<file path="src/rtl/hyperbus_burst_ctrl.sv">
`default_nettype none
// ============================================================================
//  Module      : hyperbus_burst_ctrl
//  Description : HyperBus primary controller running linear bursts of
//                1..MAX_BURST words over a DDR PHY, 2*WIDTH bits per clk.
//  Revision    : 1.0 - initial release
// ============================================================================
module hyperbus_burst_ctrl #(
    parameter  int WIDTH         = 8,
    parameter  int NUM_CS        = 2,
    parameter  int TACC_COUNT    = 6,
    parameter  int RESET_COUNT   = 2,
    parameter  int MAX_BURST     = 16,
    parameter  int TIMEOUT_COUNT = 64,
    parameter  int CSHI_COUNT    = 2,
    localparam int CS_W          = (NUM_CS > 1) ? $clog2(NUM_CS) : 1,
    localparam int LEN_W         = $clog2(MAX_BURST + 1)
) (
    input  logic               clk,
    input  logic               rst,
    input  logic               cmd_valid,
    output logic               cmd_ready,
    input  logic               cmd_we,
    input  logic               cmd_reg,
    input  logic [CS_W-1:0]    cmd_cs,
    input  logic [31:0]        cmd_adr,
    input  logic [LEN_W-1:0]   cmd_len,
    input  logic [2*WIDTH-1:0] wr_data,
    input  logic [1:0]         wr_mask,
    input  logic               wr_valid,
    output logic               wr_ready,
    output logic [2*WIDTH-1:0] rd_data,
    output logic               rd_valid,
    output logic               done,
    output logic               error,
    output logic [2*WIDTH-1:0] phy_dq_o,
    input  logic [2*WIDTH-1:0] phy_dq_i,
    output logic               phy_dq_oe,
    output logic [1:0]         phy_rwds_o,
    input  logic [1:0]         phy_rwds_i,
    output logic               phy_rwds_oe,
    output logic               phy_clk_en,
    output logic               hbus_rstn,
    output logic [NUM_CS-1:0]  hbus_csn
);

    localparam int CNT_W = 16;

    localparam logic [2:0] S_RESET = 3'd0;
    localparam logic [2:0] S_IDLE  = 3'd1;
    localparam logic [2:0] S_CMD   = 3'd2;
    localparam logic [2:0] S_LAT   = 3'd3;
    localparam logic [2:0] S_WRITE = 3'd4;
    localparam logic [2:0] S_READ  = 3'd5;
    localparam logic [2:0] S_CSHI  = 3'd6;

    localparam logic [CNT_W-1:0] c_reset_last = CNT_W'(RESET_COUNT);
    localparam logic [CNT_W-1:0] c_cmd_last   = CNT_W'(2);
    localparam logic [CNT_W-1:0] c_lat1_last  = CNT_W'(TACC_COUNT - 1);
    localparam logic [CNT_W-1:0] c_lat2_last  = CNT_W'(2 * TACC_COUNT - 1);
    localparam logic [CNT_W-1:0] c_tmo_last   = CNT_W'(TIMEOUT_COUNT - 1);
    localparam logic [CNT_W-1:0] c_cshi_last  = CNT_W'(CSHI_COUNT - 1);
    localparam logic [CNT_W-1:0] c_cnt_one    = CNT_W'(1);
    localparam logic [LEN_W-1:0] c_len_one    = LEN_W'(1);
    localparam logic [LEN_W-1:0] c_len_max    = LEN_W'(MAX_BURST);
    localparam logic [CS_W:0]    c_num_cs     = (CS_W + 1)'(NUM_CS);

    logic [2:0]       r_state, w_state_nxt;
    logic [CNT_W-1:0] r_cnt, w_cnt_nxt;
    logic [LEN_W-1:0] r_words, w_words_nxt;
    logic             r_lat2x, w_lat2x_nxt;
    logic             r_done, w_done_nxt;
    logic             r_err, w_err_nxt;
    logic             r_we, r_reg;
    logic [CS_W-1:0]  r_cs;
    logic [31:0]      r_adr;
    logic [LEN_W-1:0] r_len;
    logic [2*WIDTH-1:0] r_rd_data;
    logic             r_rd_valid;

    logic             w_accept;
    logic             w_bad_cs;
    logic             w_reg_wr;
    logic             w_last_word;
    logic             w_strobe;
    logic             w_bus_active;
    logic [LEN_W-1:0] w_len_eff;
    logic [47:0]      w_ca;
    logic [15:0]      w_ca_word;

    assign w_bad_cs     = ({1'b0, cmd_cs} >= c_num_cs);
    assign w_reg_wr     = r_reg & r_we;
    assign w_last_word  = (r_words == (r_len - c_len_one));
    assign w_strobe     = (r_state == S_READ) && (phy_rwds_i == 2'b01);
    assign w_bus_active = (r_state == S_CMD) || (r_state == S_LAT) ||
                          (r_state == S_WRITE) || (r_state == S_READ);
    assign w_ca         = {~r_we, r_reg, 1'b1, r_adr[31:3], 13'd0, r_adr[2:0]};

    always_comb begin
        w_len_eff = cmd_len;
        if (cmd_reg && cmd_we) begin
            w_len_eff = c_len_one;
        end else if (cmd_len == '0) begin
            w_len_eff = c_len_one;
        end else if (cmd_len > c_len_max) begin
            w_len_eff = c_len_max;
        end
    end

    always_comb begin
        case (r_cnt[1:0])
            2'd0:    w_ca_word = w_ca[47:32];
            2'd1:    w_ca_word = w_ca[31:16];
            default: w_ca_word = w_ca[15:0];
        endcase
    end

    always_ff @(posedge clk) begin
        if (rst) begin
            r_state    <= S_RESET;
            r_cnt      <= '0;
            r_words    <= '0;
            r_lat2x    <= 1'b0;
            r_done     <= 1'b0;
            r_err      <= 1'b0;
            r_rd_data  <= '0;
            r_rd_valid <= 1'b0;
            r_we       <= 1'b0;
            r_reg      <= 1'b0;
            r_cs       <= '0;
            r_adr      <= '0;
            r_len      <= '0;
        end else begin
            r_state    <= w_state_nxt;
            r_cnt      <= w_cnt_nxt;
            r_words    <= w_words_nxt;
            r_lat2x    <= w_lat2x_nxt;
            r_done     <= w_done_nxt;
            r_err      <= w_err_nxt;
            r_rd_valid <= w_strobe;
            if (w_strobe) begin
                r_rd_data <= phy_dq_i;
            end
            if (w_accept) begin
                r_we  <= cmd_we;
                r_reg <= cmd_reg;
                r_cs  <= cmd_cs;
                r_adr <= cmd_adr;
                r_len <= w_len_eff;
            end
        end
    end

    always_comb begin
        w_state_nxt = r_state;
        w_cnt_nxt   = r_cnt + c_cnt_one;
        w_words_nxt = r_words;
        w_lat2x_nxt = r_lat2x;
        w_done_nxt  = 1'b0;
        w_err_nxt   = 1'b0;
        w_accept    = 1'b0;
        case (r_state)
            S_RESET: begin
                if (r_cnt == c_reset_last) begin
                    w_state_nxt = S_IDLE;
                    w_cnt_nxt   = '0;
                end
            end
            S_IDLE: begin
                w_cnt_nxt = '0;
                if (cmd_valid) begin
                    w_accept    = 1'b1;
                    w_words_nxt = '0;
                    w_lat2x_nxt = 1'b0;
                    if (w_bad_cs) begin
                        w_state_nxt = S_CSHI;
                        w_done_nxt  = 1'b1;
                        w_err_nxt   = 1'b1;
                    end else begin
                        w_state_nxt = S_CMD;
                    end
                end
            end
            S_CMD: begin
                // Device asks for doubled latency by driving RWDS high during CA
                if (phy_rwds_i == 2'b11) begin
                    w_lat2x_nxt = 1'b1;
                end
                if (r_cnt == c_cmd_last) begin
                    w_cnt_nxt   = '0;
                    w_state_nxt = w_reg_wr ? S_WRITE : S_LAT;
                end
            end
            S_LAT: begin
                if (r_cnt == (r_lat2x ? c_lat2_last : c_lat1_last)) begin
                    w_cnt_nxt   = '0;
                    w_state_nxt = r_we ? S_WRITE : S_READ;
                end
            end
            S_WRITE: begin
                w_cnt_nxt = '0;
                if (wr_valid) begin
                    w_words_nxt = r_words + c_len_one;
                    if (w_last_word) begin
                        w_state_nxt = S_CSHI;
                        w_done_nxt  = 1'b1;
                    end
                end
            end
            S_READ: begin
                if (w_strobe) begin
                    w_cnt_nxt   = '0;
                    w_words_nxt = r_words + c_len_one;
                    if (w_last_word) begin
                        w_state_nxt = S_CSHI;
                        w_done_nxt  = 1'b1;
                    end
                end else if (r_cnt == c_tmo_last) begin
                    w_cnt_nxt   = '0;
                    w_state_nxt = S_CSHI;
                    w_done_nxt  = 1'b1;
                    w_err_nxt   = 1'b1;
                end
            end
            S_CSHI: begin
                if (r_cnt == c_cshi_last) begin
                    w_cnt_nxt   = '0;
                    w_state_nxt = S_IDLE;
                end
            end
            default: begin
                w_state_nxt = S_RESET;
                w_cnt_nxt   = '0;
            end
        endcase
    end

    always_comb begin
        cmd_ready   = (r_state == S_IDLE);
        wr_ready    = (r_state == S_WRITE) && wr_valid;
        phy_dq_oe   = (r_state == S_CMD) || (r_state == S_WRITE);
        phy_rwds_oe = (r_state == S_WRITE) && !w_reg_wr;
        phy_rwds_o  = 2'b00;
        phy_dq_o    = '0;
        phy_clk_en  = (r_state == S_CMD) || (r_state == S_LAT) || (r_state == S_READ);
        hbus_rstn   = (r_state != S_RESET);
        if (r_state == S_CMD) begin
            phy_dq_o = (2*WIDTH)'(w_ca_word);
        end
        if (r_state == S_WRITE) begin
            phy_dq_o   = wr_data;
            phy_clk_en = wr_valid;
            if (!w_reg_wr) begin
                phy_rwds_o = wr_mask;
            end
        end
    end

    assign rd_data  = r_rd_data;
    assign rd_valid = r_rd_valid;
    assign done     = r_done;
    assign error    = r_err;

    generate
        for (genvar i = 0; i < NUM_CS; i++) begin : g_csn
            assign hbus_csn[i] = ~(w_bus_active && (r_cs == CS_W'(i)));
        end
    endgenerate

endmodule
`default_nettype wire
</file>
<file path="config.mk">
export PLATFORM = asap7
export DESIGN_NAME = hyperbus_burst_ctrl
export DESIGN_NICKNAME = d
export VERILOG_FILES = /design/src/rtl/hyperbus_burst_ctrl.sv
export SDC_FILE = /design/constraint.sdc
export NUM_CORES = 1
export LEC_CHECK = 0
export ABC_AREA = 1
export BUFFER_PORTS_ARGS = -buffer_cell BUFx2_ASAP7_75t_R
export CORE_MARGIN = 1
export CORE_UTILIZATION = 25
export CORNER = TC
export CTS_BUF_LIST = BUFx2_ASAP7_75t_R BUFx4_ASAP7_75t_R BUFx8_ASAP7_75t_R
export CTS_CLUSTER_SIZE = 14
export DETAILED_ROUTE_END_ITERATION = 10
export GPL_TIMING_DRIVEN = 0
export MAX_ROUTING_LAYER = M5
export PLACE_DENSITY = 0.47
export SYNTH_ARGS = -nofsm -noshare
export SYNTH_HDL_FRONTEND = slang
export SYNTH_SLANG_ARGS = --single-unit
</file>
<file path="constraint.sdc">
# times in ps, capacitances in fF
create_clock -name clk -period 410 [get_ports clk]
set_clock_uncertainty 5 [all_clocks]
set_input_delay 123 -clock clk [delete_from_list [all_inputs] [get_ports clk]]
set_output_delay 123 -clock clk [all_outputs]
set_load 1 [all_outputs]
</file>
-- Word-level counts from Yosys, hierarchy flattened
Cells that the tools add are included.
- equality and inequality tests: 23
- reductions and logical operators: 23
- $lt $le $gt $ge: 1
- bitwise logic cells: 6
- multiplexer cells: 42
- $add $sub $neg: 3
- operators with widths (cell ; number):
    16-bit 2-to-1 mux ; 7
    16-bit one-hot mux with 4 select lines ; 1
    16-bit one-hot mux with 2 select lines ; 1
    3-bit 2-to-1 mux ; 10
    5-bit 2-to-1 mux ; 6
    3-bit one-hot mux with 7 select lines ; 1
    16-bit by 1-bit adder with 16-bit output (second input constant) ; 1
    16-bit by 1-bit equality test with 1-bit output (second input constant) ; 1
    16-bit by 2-bit equality test with 1-bit output (second input constant) ; 1
    16-bit by 4-bit equality test with 1-bit output ; 1
    16-bit by 6-bit equality test with 1-bit output (second input constant) ; 1
    5-bit one-hot mux with 3 select lines ; 1
    2-bit inequality test (second input constant) ; 6
    1-bit 2-to-1 mux ; 10
    3-bit equality test (second input constant) ; 3
    7-bit AND reduction ; 1
    3-bit by 2-bit equality test with 1-bit output (second input constant) ; 2
    1-bit logical AND ; 6
    3-bit nonzero test ; 2
    5-bit by 1-bit adder with 5-bit output (second input constant) ; 1
    5-bit equality test ; 1
    5-bit greater-than comparator (second input constant) ; 1
    5-bit zero test ; 1
    1-bit logical OR ; 5
    19 further kinds ; 27
- register bits: 84
- output and inout bits: 45
- input port bits: 80
- word-level logic and storage cells: 111

-- Depth between registers and ports, before layout
Gate-level depths: netlist of the first run.
- depth in word-level cells: 6
- gate-level depth with buffers: 10
- mapped depth without buffers: 10

-- Least setup slack after synthesis of the first run
Ideal clock, no wire load.
- path kind: register -> output
- start point: reg r_cnt[0]
- end point: out phy_dq_o[10]
- stages on the path, launching flop included: 6
- required time: 282.0 ps
- slack: 59.2 ps
- path buffers: 1
- data arrival time: 222.8 ps
- cell sequence: DFFHQNx1 > AND2x2 > INVx1 > BUFx2 > OAI22x1 > AO32x1
- cells in the longest elaborated chain, start to end: 4
- elaborated cells between the ends (all ways): 5
- classes of those cells: eq/ne: 1; mux: 3; reduce/logical: 1
- RTL lines (what ; RTL line ; text):
    start: declaration ; 69 ; logic [CNT_W-1:0] r_cnt, w_cnt_nxt;
    start signal: assignment ; 135 ; r_cnt <= w_cnt_nxt;
    2-bit by 1-bit equality test with 1-bit output or 2-bit zero test (tied branches) ; 111 ; case (r_cnt[1:0])
    16-bit one-hot mux with 2 select lines * ; 111 ;
    16-bit 2-to-1 mux * ; 247 ; if (r_state == S_CMD) begin
    16-bit 2-to-1 mux * ; 250 ; if (r_state == S_WRITE) begin
    end: declaration ; 36 ; output logic [2*WIDTH-1:0] phy_dq_o,
Every way passes the cells marked *; elsewhere a longest branch is shown, timed or not.

-- Worst setup path in the final report of the first run
- start point: reg r_state[0]
- end point: out phy_clk_en
- cells in the longest elaborated chain, start to end: 4
- elaborated cells between the ends (all ways): 7
- classes of those cells: eq/ne: 4; mux: 1; reduce/logical: 2
- RTL lines (what ; RTL line ; text):
    start: declaration ; 68 ; logic [2:0] r_state, w_state_nxt;
    start signal: assignment ; 134 ; r_state <= w_state_nxt;
    3-bit by 2-bit equality test with 1-bit output ; 245 ; phy_clk_en = (r_state == S_CMD) || (r_state == S_LAT) || (r_state == S_READ);
    1-bit logical OR (2 in a row) ; 245 ;
    1-bit 2-to-1 mux * ; 250 ;
    end: declaration ; 42 ; output logic phy_clk_en,
Marked as above.

==> summary.md, run 1 <==
| Metric | Value |
|---|---|
| Outcome | `finished, violations left` |
| Failing checks | `setup timing` |
| Post-Synthesis Cells | `520` |
| Placed cell count | `763` |
| Setup crit start | `r_state[0]` |
| Initial Util | `25.4%` |
| Synth cell types | `36` |
| Layout Area Growth over Synthesis | `26.2%` |
| Flops & latches, synth | `84` |
| Clk slew on worst S/H paths | `26 ps` |
| LEAKAGE | `between 80 and 90 nW` |
| DRT iter0 DRCs | `between 100 and 150` |
| RSZ-0062 raised after global routing | `yes` |
| Cell Rows | `60` |
| Mapped Area | `slightly below 70 µm²` |
| Chip height | `18.4 µm` |
| Peak supply drop | `~2.2 mV` |
| Worst path required time | `282 ps` |
| H-tree levels | `3` |
| Routed vias/inst | `between 6 and 7` |
| GRT Total Usage | `8.23%` |
| Critical path class | `flop to output pin` |
| Max-slew violations | `0` |
| Fin nets | `758` |
| Final Worst Setup Slack | `-0.362 ps` |
| Hold buffers post-CTS | `0` |
| Iteration count of the initial detailed-routing pass | `3` |
| DP HPWL | `1360 µm` |
| Total grt overflow | `0` |
| Arr. time, crit path | `282 ps` |
| Final instance area | `84.9 µm²` |
| Die width | `about 18 µm` |
| Port buffer count | `123` |
| Setup TNS | `-0.362 ps` |
| Routed Antenna Nets | `0` |
| Worst Max-Slew Pin Slew | `93.7 ps` |
| Xor/xnor share of the synthesized area | `2.62%` |
| Drt total wl | `around 1700 µm` |
| Post-synthesis simple-gate area fraction | `between 20% and 30%` |
| Post-Syn Area per Cell | `0.129 µm²` |
| Drc violations | `0` |
| Non-Filler Instances | `803` |
| Final worst-path cycle share | `100%` |
| Adder-Cell Fraction of Synth Area | `0%` |
| Min Tclk post-route | `410 ps` |
| CTS Root Cell | `BUFx4` |
| Largest Register | `r_adr` |
| Largest family of logic cells by synthesized area | `compound AO/OA/AOI/OAI gates` |
| CP startpoint kind | `flop` |
| Clock Sink Count | `84` |
| Core area | `265 µm²` |
| Count of final setup violators | `1` |
| Reg-to-Reg Start | `r_state[1]` |
| Boundary Pins | `roughly 130` |
| PwrDens | `10100 nW/µm²` |
| Max FFs per register | `32` |
| Hold Crit Start | `r_words[0]` |
| Largest net degree at the start of global routing | `15` |
| Max_cap viols | `0` |
| Via count | `5218` |
| Fraction of layout cells with a size suffix above 1 | `around 49%` |
| Final hold vios | `0` |
| CTS max path bufs | `2` |
| Vias in the first global route | `around 5100` |
| CTS Buf Count | `9` |
| CP max FO | `4` |
| Fill cell count | `1285` |
| Setup crit end kind | `output pin` |
| Avg WL per Cell | `2.16 µm` |
| Slew HR | `70.7%` |
| Die Area | `338 µm²` |
| Worst skew pair latency | `66 ps` |
| Global placer's final weighted congestion | `0.590` |
| Synthesis warning total | `1` |
| Syn nets | `600` |
| Final Core Density | `32.0%` |
| Hold crit path type | `flop to flop` |
| Sequential share of the synthesized area | `between 30% and 40%` |
| Area post-placement | `79.7 µm²` |
| CTS tree | `done` |
| Peak Freq | `2440 MHz` |
| Wire length of the first global-routing pass | `roughly 2700 µm` |
| Compound-cell area share of the yosys netlist | `27.1%` |
| N_diodes | `0` |
-- report_power, final --
group	switching [mW]	internal (mW)	total (mW)
logic	0.209	0.182	0.391
registers	0.0248	0.291	0.315
clock network	0.0902	0.0616	0.152
total	0.324	0.535	0.858
-- cells in the final DEF (no fill, tap or decap), drive strengths merged, types with 16 or more instances in the layout --
cell	n
INV	73
DFFHQN	84
NOR2	35
NAND2	66
BUF	185
AND3	26
AO32	16
OA211	29
OA21	55
OAI21	18
-- final timing paths --
path	slack, ps	cells past startpoint	to
max	-0.4	6	phy_clk_en
min	57	1	r_words[0]
max reg2reg	81	8	rd_data[8]
min reg2reg	57	1	r_words[0]
-- cells in the mapped netlist (all sizes together) --
master	n	area share, %
AOI21	14	2.4
AO32	16	2.8
AO21	13	1.7
OR3	9	1.2
AND4	2	0.33
OA21	55	8.3
NAND2	66	8.7
BUF	27	3.5
OR2	1	0.13
AO221	4	0.87
OR4	5	0.76
NOR2	35	4.9
XNOR2	3	0.72
AND3	26	5.1
XOR2	8	1.9
OAI22	12	2.6
NAND3	6	1.6
OAI21	18	3.1
AOI211	1	0.26
INV	68	4.6
OA211	29	5.0
NOR3	5	1.2
AND2	13	1.8
DFFHQN	84	36
-- area by class of cell --
cell class / instances / area, µm² / area share, %
Clock buffer: 11 / 1.27 / 1.49
Clock inverter: 5 / 0.423 / 0.498
Tap cell: 120 / 3.50 / 4.12
Timing Repair Buffer: 147 / 11.6 / 13.7
Sequential cell: 84 / 24.5 / 28.9
Buffer: 27 / 2.62 / 3.09
Multi-Input combinational cell: 341 / 37.7 / 44.4
Inverter: 68 / 3.22 / 3.80
-- layer usage --
metal | GRT usage [%] | vias to the layer above | wire length (µm)
M1 | - | 2087 | -
M2 | 15.3 | 2808 | 783
M3 | 11.4 | 258 | 756
M4 | 1.97 | 65 | 124
M5 | 2.47 | 0 | 71
M6 | - | 0 | 0
M7 | - | - | 0
-- worst max-delay path, cell delays in order, from the launching register on --
cell	delay [ps]
DFFHQNx2	77
AND2x4	30
NAND2x2	14
INVx2	8
OR3x1	39
OA21x2	27
BUFx3	19
-- cell families after synthesis --
family,Yosys count
AO/OA/AOI/OAI,162
XOR/XNOR,11
buffers and inverters,95
flip-flops,84
AND/OR/NAND/NOR,168
-- per-stage QoR --
stage,hold WS [ps],setup slack (ps),power [mW]
after detailed placement,57.1,17.6,0.660
after global routing,61.2,-11.5,0.891
final,57.0,-0.362,0.858
after floorplan,53.5,59.3,0.591
after CTS,57.7,-3.87,0.844
after global placement,57.3,17.1,0.658
-- timing repair --
| action | CTS | global route |
|---|---|---|
| setup endpoints to repair | 21 | 21 |
| gates cloned | 1 | 1 |
| resized for setup | 25 | 31 |
| setup buffers | 15 | 7 |
| pin swaps | 5 | 15 |
(Power assumes the default switching activity.)
==> run 2, diff against run 1 <==
Settings changed: CORE_UTILIZATION 25 to 55, PLACE_DENSITY 0.47 to 0.84.
==> summary.md, run 2 (synthesized netlist as in run 1, its figures left out) <==
| Metric | Value |
|---|---|
| Via count | `5147 (-1.4%)` |
| Worst skew pair latency | `64 ps (-2 ps)` |
| Cell mode on critical path | `BUFx3` |
| LEAKAGE | `83.1 nW (-3.4%)` |
| Max FFs per register | `32 (unchanged)` |
| Multi-input logic area | `37.5 µm² (-0.43%)` |
| Worst path required time | `282 ps (about the same)` |
| Routed vias/inst | `6.79 (+4.5%)` |
| Arr. time, crit path | `278 ps (-5 ps)` |
| Worst Max-Slew Pin Slew | `93.3 ps (-0.434 ps)` |
| M4 Resource Use GR | `3.17% (+1.2 points)` |
| CTS Root Cell | `BUFx4` |
| Clock Sink Count | `84 (unchanged)` |
| Largest Register | `r_adr` |
| DRT iter0 DRCs | `77 (-39%)` |
| Most Crowded Layer GR | `M2` |
| Total grt overflow | `0 (unchanged)` |
| Max_cap viols | `0 (unchanged)` |
| Routing usage on M2 | `23.6% (+8.3 points)` |
| Final instance area | `82.6 µm² (-2.6%)` |
| H-tree levels | `3 (unchanged)` |
| Final worst-path cycle share | `98.9% (-1.2 points)` |
| Boundary Pins | `125 (unchanged)` |
| Setup TNS | `0 ps (+0.362 ps)` |
| Vias in the first global route | `5144 (+0.72%)` |
| Max-slew violations | `0 (unchanged)` |
| Peak supply drop | `4.06 mV (+86%)` |
| Setup crit end kind | `output pin` |
| Routed Antenna Nets | `0 (unchanged)` |
| CTS tree | `done` |
| Area post-placement | `78.5 µm² (-1.5%)` |
| Die Area | `170 µm² (-50%)` |
| Hold crit path type | `flop to flop` |
| Clk slew on worst S/H paths | `26 ps (about the same)` |
| Slew HR | `70.9% (+0.14 points)` |
| Reg area | `24.5 µm² (unchanged)` |
| Avg WL per Cell | `1.94 µm (-10%)` |
| Layout Area Growth over Synthesis | `22.9%` |
| Port buffer count | `123 (unchanged)` |
| Global placer's final weighted congestion | `0.598 (+1.2%)` |
| Bufs and invs on worst path | `3 (+1)` |
| Fill cell count | `618 (-52%)` |
| Chip height | `13.1 µm (-29%)` |
| M3 usage | `21.8% (+10 points)` |
| M4 wire len | `140 µm (+13%)` |
| Cell Rows | `40 (-33%)` |
| Routed M3 length | `704 µm (-6.9%)` |
| CP top delay family | `simple AND/OR/NAND/NOR gates` |
| Die width | `13.1 µm (-29%)` |
| Drt total wl | `1470 µm (-15%)` |
| Commonest non-fill, non-tap cells in the layout | `BUFx2 (133), DFFHQNx1 (82), NAND2x1 (64), INVx1 (57), OA21x2 (55)` |
| Outcome | `completed` |
| Commonest non-fill, non-tap cell in the layout | `BUFx2` |
| Largest net degree at the start of global routing | `14 (-1)` |
| Final hold vios | `0 (unchanged)` |
| CTS Buf Count | `9 (unchanged)` |
| Setup crit start | `r_state[1]` |
| Reg-to-Reg Start | `r_state[1]` |
| Slowest stage delay, CP | `60 ps (-17 ps)` |
| Hold Crit Start | `r_words[0]` |
| Initial Util | `56.5% (+31 points)` |
| Fraction of layout cells with a size suffix above 1 | `48.2% (-0.53 points)` |
| Peak Freq | `2470 MHz (+1.2%)` |
| Slowest CP cell | `DFFHQNx1` |
| Final Core Density | `69.4% (+37 points)` |
| PwrDens | `10200 nW/µm² (+0.42%)` |
| CTS max path bufs | `2 (unchanged)` |
| Worst path cell trace | `INVx2 -> BUFx3 -> NOR2x1 -> OR3x1 -> OA21x2 -> BUFx3` |
| Count of final setup violators | `0 (-1)` |
| N_diodes | `0 (unchanged)` |
| CP max FO | `6 (+2)` |
| RSZ-0062 raised after global routing | `yes` |
| Final Worst Setup Slack | `4.36 ps (+4.73 ps)` |
| Min Tclk post-route | `406 ps (-4.73 ps)` |
| DP HPWL | `1140 µm (-16%)` |
| Setup WS pre-CTS | `20.9 ps (+3.30 ps)` |
| GRT Total Usage | `14.2% (+6.0 points)` |
| Core area | `119 µm² (-55%)` |
| CP startpoint kind | `flop` |
| M2 WL | `545 µm (-30%)` |
| Drc violations | `0 (unchanged)` |
| Iteration count of the initial detailed-routing pass | `3 (unchanged)` |
| Critical path class | `flop to output pin` |
| Hold buffers post-CTS | `0 (unchanged)` |
| Fin nets | `753 (-0.66%)` |
| Wire length of the first global-routing pass | `2350 µm (-13%)` |
-- run 2: final timing paths --
check,endpoint,slack [ps],cells past startpoint
worst min register to register,r_words[0],57,1
worst max register to register,rd_data[13],74,8
worst max-delay path,phy_clk_en,4,6
worst min-delay path,r_words[0],57,1
-- run 2: area by class of cell --
class	count	area share [%]
multi-input combinational	341	45.4
clock buffer	13	1.71
timing repair buffer	143	13.2
inverter	68	3.86
clock inverter	3	0.300
buffer	26	3.05
tap	80	2.82
sequential	84	29.7
-- run 2: timing repair --
action	in CTS	in global routing
pin swaps	3	10
endpoints found under the setup margin	19	17
gates cloned	1	0
setup buffers	14	5
endpoints found under the hold margin	0	0
resized for setup	19	13
-- run 2: worst reg2reg max path, delay by kind of cell, from the launching register on --
kind	cells	stage delay, ps
simple gates	3	93
compound gates	1	26
flops	1	60
buf+inv	4	140
-- run 2: metal layers --
layer  share of wire (%)  up-vias
M7                     0        -
M6                     0        0
M5                   5.6        0
M4                   9.5       84
M3                    48      304
M2                    37     2682
M1                     -     2077
-- run 2: report_power, final --
| group | switching, mW | leakage, nW | internal, mW | total [mW] |
|---|---|---|---|---|
| Combinational | 0.201 | 62.5 | 0.176 | 0.376 |
| Sequential | 0.0245 | 18.6 | 0.291 | 0.315 |
| Clock | 0.0837 | 1.97 | 0.0638 | 0.148 |
| Total | 0.309 | 83.1 | 0.530 | 0.839 |
-- run 2: per-stage QoR --
stage          total power, mW  hold slack [ps]  std cells
2_1_floorplan            0.591             53.5        520
3_3_place_gp             0.648             56.5        723
3_5_place_dp             0.653             56.5        723
4_1_cts                  0.829             57.4        754
5_1_grt                  0.866             60.5        758
6_report                 0.839             57.0        758
==> run 3, diff against run 2 <==
Settings changed: ABC_AREA 1 to default, PLACE_DENSITY 0.84 to 0.85.
==> summary.md, run 3 <==
| Metric | Value |
|---|---|
| Outcome | `finished, violations left` |
| Failing checks | `setup timing` |
| Most frequent cell after synthesis | `DFFHQNx1` |
| Routed Antenna Nets | `0 (unchanged)` |
| Peak Freq | `2340 MHz (-5.2%)` |
| Final worst-path cycle share | `104% (+5.4 points)` |
| LEAKAGE | `78.9 nW (-5.1%)` |
| DP HPWL | `1070 µm (-5.9%)` |
| Synth area leaders | `DFFHQNx1 (39%), NAND2x1 (11%), OA211x2 (10%)` |
| Die width | `12.6 µm (-3.1%)` |
| Post-synthesis simple-gate area fraction | `25.7% (about the same)` |
| Fill cell count | `547 (-11%)` |
| Worst path cell trace | `BUFx6f -> NAND2x2 -> NOR2x2 -> BUFx6f -> OR3x1 -> OA21x2 -> BUFx3` |
| Fraction of layout cells with a size suffix above 1 | `48.3% (+0.083 points)` |
| Top-area cell type share of the netlist area | `39.3% (+2.9 points)` |
| Multi-input logic area | `33.8 µm² (-9.9%)` |
| Sequential share of the synthesized area | `39.3% (+2.9 points)` |
| Largest Register | `r_adr` |
| Post-Syn Area per Cell | `0.127 µm² (-2.0%)` |
| Worst path required time | `282 ps (about the same)` |
| Setup crit end kind | `output pin` |
| Synth cell types | `28 (-22%)` |
| Fin nets | `727 (-3.5%)` |
| Largest family of logic cells by synthesized area | `simple AND/OR/NAND/NOR gates` |
| Port buffer count | `123 (unchanged)` |
| Synthesis warning total | `1 (unchanged)` |
| Count of final setup violators | `17 (+17)` |
| Commonest cells in the netlist | `DFFHQNx1 (84), NAND2x1 (81), OA211x2 (55)` |
| Cell Rows | `39 (-2.5%)` |
| Global placer's final weighted congestion | `0.593 (-0.70%)` |
| Compound-cell area share of the yosys netlist | `24.3% (-2.9 points)` |
| CTS max path bufs | `2 (unchanged)` |
| Flops & latches, synth | `84 (unchanged)` |
| CTS Buf Count | `9 (unchanged)` |
| Final hold vios | `0 (unchanged)` |
| Final Worst Setup Slack | `-17.9 ps (-22.3 ps)` |
| Slowest CP cell | `DFFHQNx2` |
| Slew HR | `75.3% (+4.4 points)` |
| Clock Sink Count | `84 (unchanged)` |
| Worst skew pair latency | `69 ps (+5 ps)` |
| Max-slew violations | `0 (unchanged)` |
| Hold buffers post-CTS | `0 (unchanged)` |
| Syn nets | `572 (-4.7%)` |
| Hold Worst Slack | `63.0 ps (+5.97 ps)` |
| Die Area | `160 µm² (-6.2%)` |
| Xor/xnor share of the synthesized area | `3.60% (+0.98 points)` |
| H-tree levels | `3 (unchanged)` |
| Setup WS pre-CTS | `14.5 ps (-6.35 ps)` |
| Routed vias/inst | `7.07 (+4.2%)` |
| Critical path class | `flop to output pin` |
| Arr. time, crit path | `300 ps (+22 ps)` |
| Adder-Cell Fraction of Synth Area | `0.211% (+0.21 points)` |
| GRT Total Usage | `14.2% (about the same)` |
| Iteration count of the initial detailed-routing pass | `4 (+1)` |
| N_diodes | `0 (unchanged)` |
| Wire length of the first global-routing pass | `2310 µm (-1.8%)` |
| Avg WL per Cell | `1.99 µm (+2.2%)` |
| CTS Root Cell | `BUFx2` |
| Worst Max-Slew Pin Slew | `79.0 ps (-14.2 ps)` |
| Clk slew on worst S/H paths | `46 ps (+20 ps)` |
| Boundary Pins | `125 (unchanged)` |
| PwrDens | `11200 nW/µm² (+10%)` |
| CP max FO | `5 (-1)` |
| RSZ-0062 raised after global routing | `yes` |
| Mapped Area | `62.3 µm² (-7.3%)` |
| Hold crit path type | `flop to flop` |
| Commonest non-fill, non-tap cell in the layout | `BUFx2` |
| CP startpoint kind | `flop` |
| Setup TNS | `-121 ps (-121 ps)` |
| Drc violations | `0 (unchanged)` |
| Vias in the first global route | `4963 (-3.5%)` |
| CTS tree | `done` |
| Largest net degree at the start of global routing | `17 (+3)` |
| Cell mode on critical path | `BUFx6f` |
| Reg area | `24.5 µm² (about the same)` |
| Synth Flop Type | `DFFHQNx1` |
| Min Tclk post-route | `428 ps (+22.3 ps)` |
| Initial Util | `55.9% (-0.58 points)` |
| Layout Area Growth over Synthesis | `26.6%` |
| FFs w/ async S/R, synth | `0% (unchanged)` |
| Post-Synthesis Cells | `492 (-5.4%)` |
| Commonest non-fill, non-tap cells in the layout | `BUFx2 (133), DFFHQNx1 (83), NAND2x1 (79), OA211x2 (55), INVx1 (44)` |
| Core area | `111 µm² (-6.3%)` |
| Peak supply drop | `4.74 mV (+17%)` |
| Placed cell count | `693 (-4.1%)` |
| Via count | `5163 (+0.31%)` |
| Total grt overflow | `0 (unchanged)` |
| Max FFs per register | `32 (unchanged)` |
| Area leader, netlist | `DFFHQNx1` |
| Chip height | `12.6 µm (-3.1%)` |
| Slowest stage delay, CP | `72 ps (+12 ps)` |
| CP top delay family | `flip-flops` |
| DRT iter0 DRCs | `131 (+70%)` |
| Non-Filler Instances | `730 (-3.7%)` |
| Max_cap viols | `0 (unchanged)` |
| Drt total wl | `1450 µm (-1.6%)` |
| Bufs and invs on worst path | `3 (unchanged)` |
run 3: cell types whose count changed after synthesis, sizes merged, moves of 15 or more:
| cell | change |
|---|---|
| NAND2 | +15 |
| OA211 | +26 |
| INV | -22 |
| OA21 | -40 |
| AO21 | +20 |
| NOR2 | -24 |
run 3: area by class of cell:
class	instances	share of cell area [%]
clock inverter	7	1.66
multi-input combinational	330	42.8
clock buffer	9	0.832
timing repair buffer	145	14.7
buffer	31	3.42
tap	78	2.88
inverter	46	2.59
sequential	84	31.1
run 3: per-stage QoR:
| stage | total power, mW | utilization, % | cell area [µm²] |
|---|---|---|---|
| after global placement | 0.698 | 66.0 | 73.6 |
| after CTS | 0.875 | 70.6 | 78.7 |
| final | 0.883 | 70.8 | 78.9 |
| after floorplan | 0.627 | - | 62.3 |
| after detailed placement | 0.701 | 66.0 | 73.6 |
| after global routing | 0.908 | 70.8 | 78.9 |
run 3: repair_timing:
action | CTS | global route
setup buffers | 18 | 3
gates cloned | 1 | 1
pin swaps | 6 | 4
resized for setup | 55 | 6
endpoints found under the setup margin | 23 | 23
run 3: final timing paths:
check / start / end / slack (ps) / depth (start not counted)
max reg2reg: r_cnt[3] / r_cnt[15] / 13 / 6
min reg2reg: r_cnt[12] / r_cnt[12] / 63 / 2
max: r_state[2] / phy_clk_en / -18 / 7
min: r_cnt[12] / r_cnt[12] / 63 / 2
run 3: metal layers:
metal,up-vias,wire (µm),global-route usage [%]
M6,0,0,-
M2,2669,545,24.3
M5,0,63,3.47
M7,-,0,-
M1,2024,-,-
M4,93,153,4.17
M3,377,689,21.4
run 3: worst register-to-register path: stages, from the launching register on:
cell,delay (ps)
DFFHQNx1,79
OR5x1,73
OR5x1,70
OR5x1,65
OR3x1,39
XOR2x2,37
AND2x4,18
run 3: cell families after synthesis:
| family | Yosys count |
|---|---|
| fa+ha+maj | 1 |
| flops | 84 |
| buf+inv | 78 |
| xor+xnor | 14 |
| simple gates | 178 |
| compound gates | 137 |
run 3: power breakdown:
part	switching [mW]	internal, mW	leakage (nW)	total (mW)
sequential	0.0297	0.306	18.6	0.336
combinational	0.196	0.223	58.8	0.418
clock	0.0955	0.0330	1.45	0.128
total	0.321	0.562	78.9	0.883
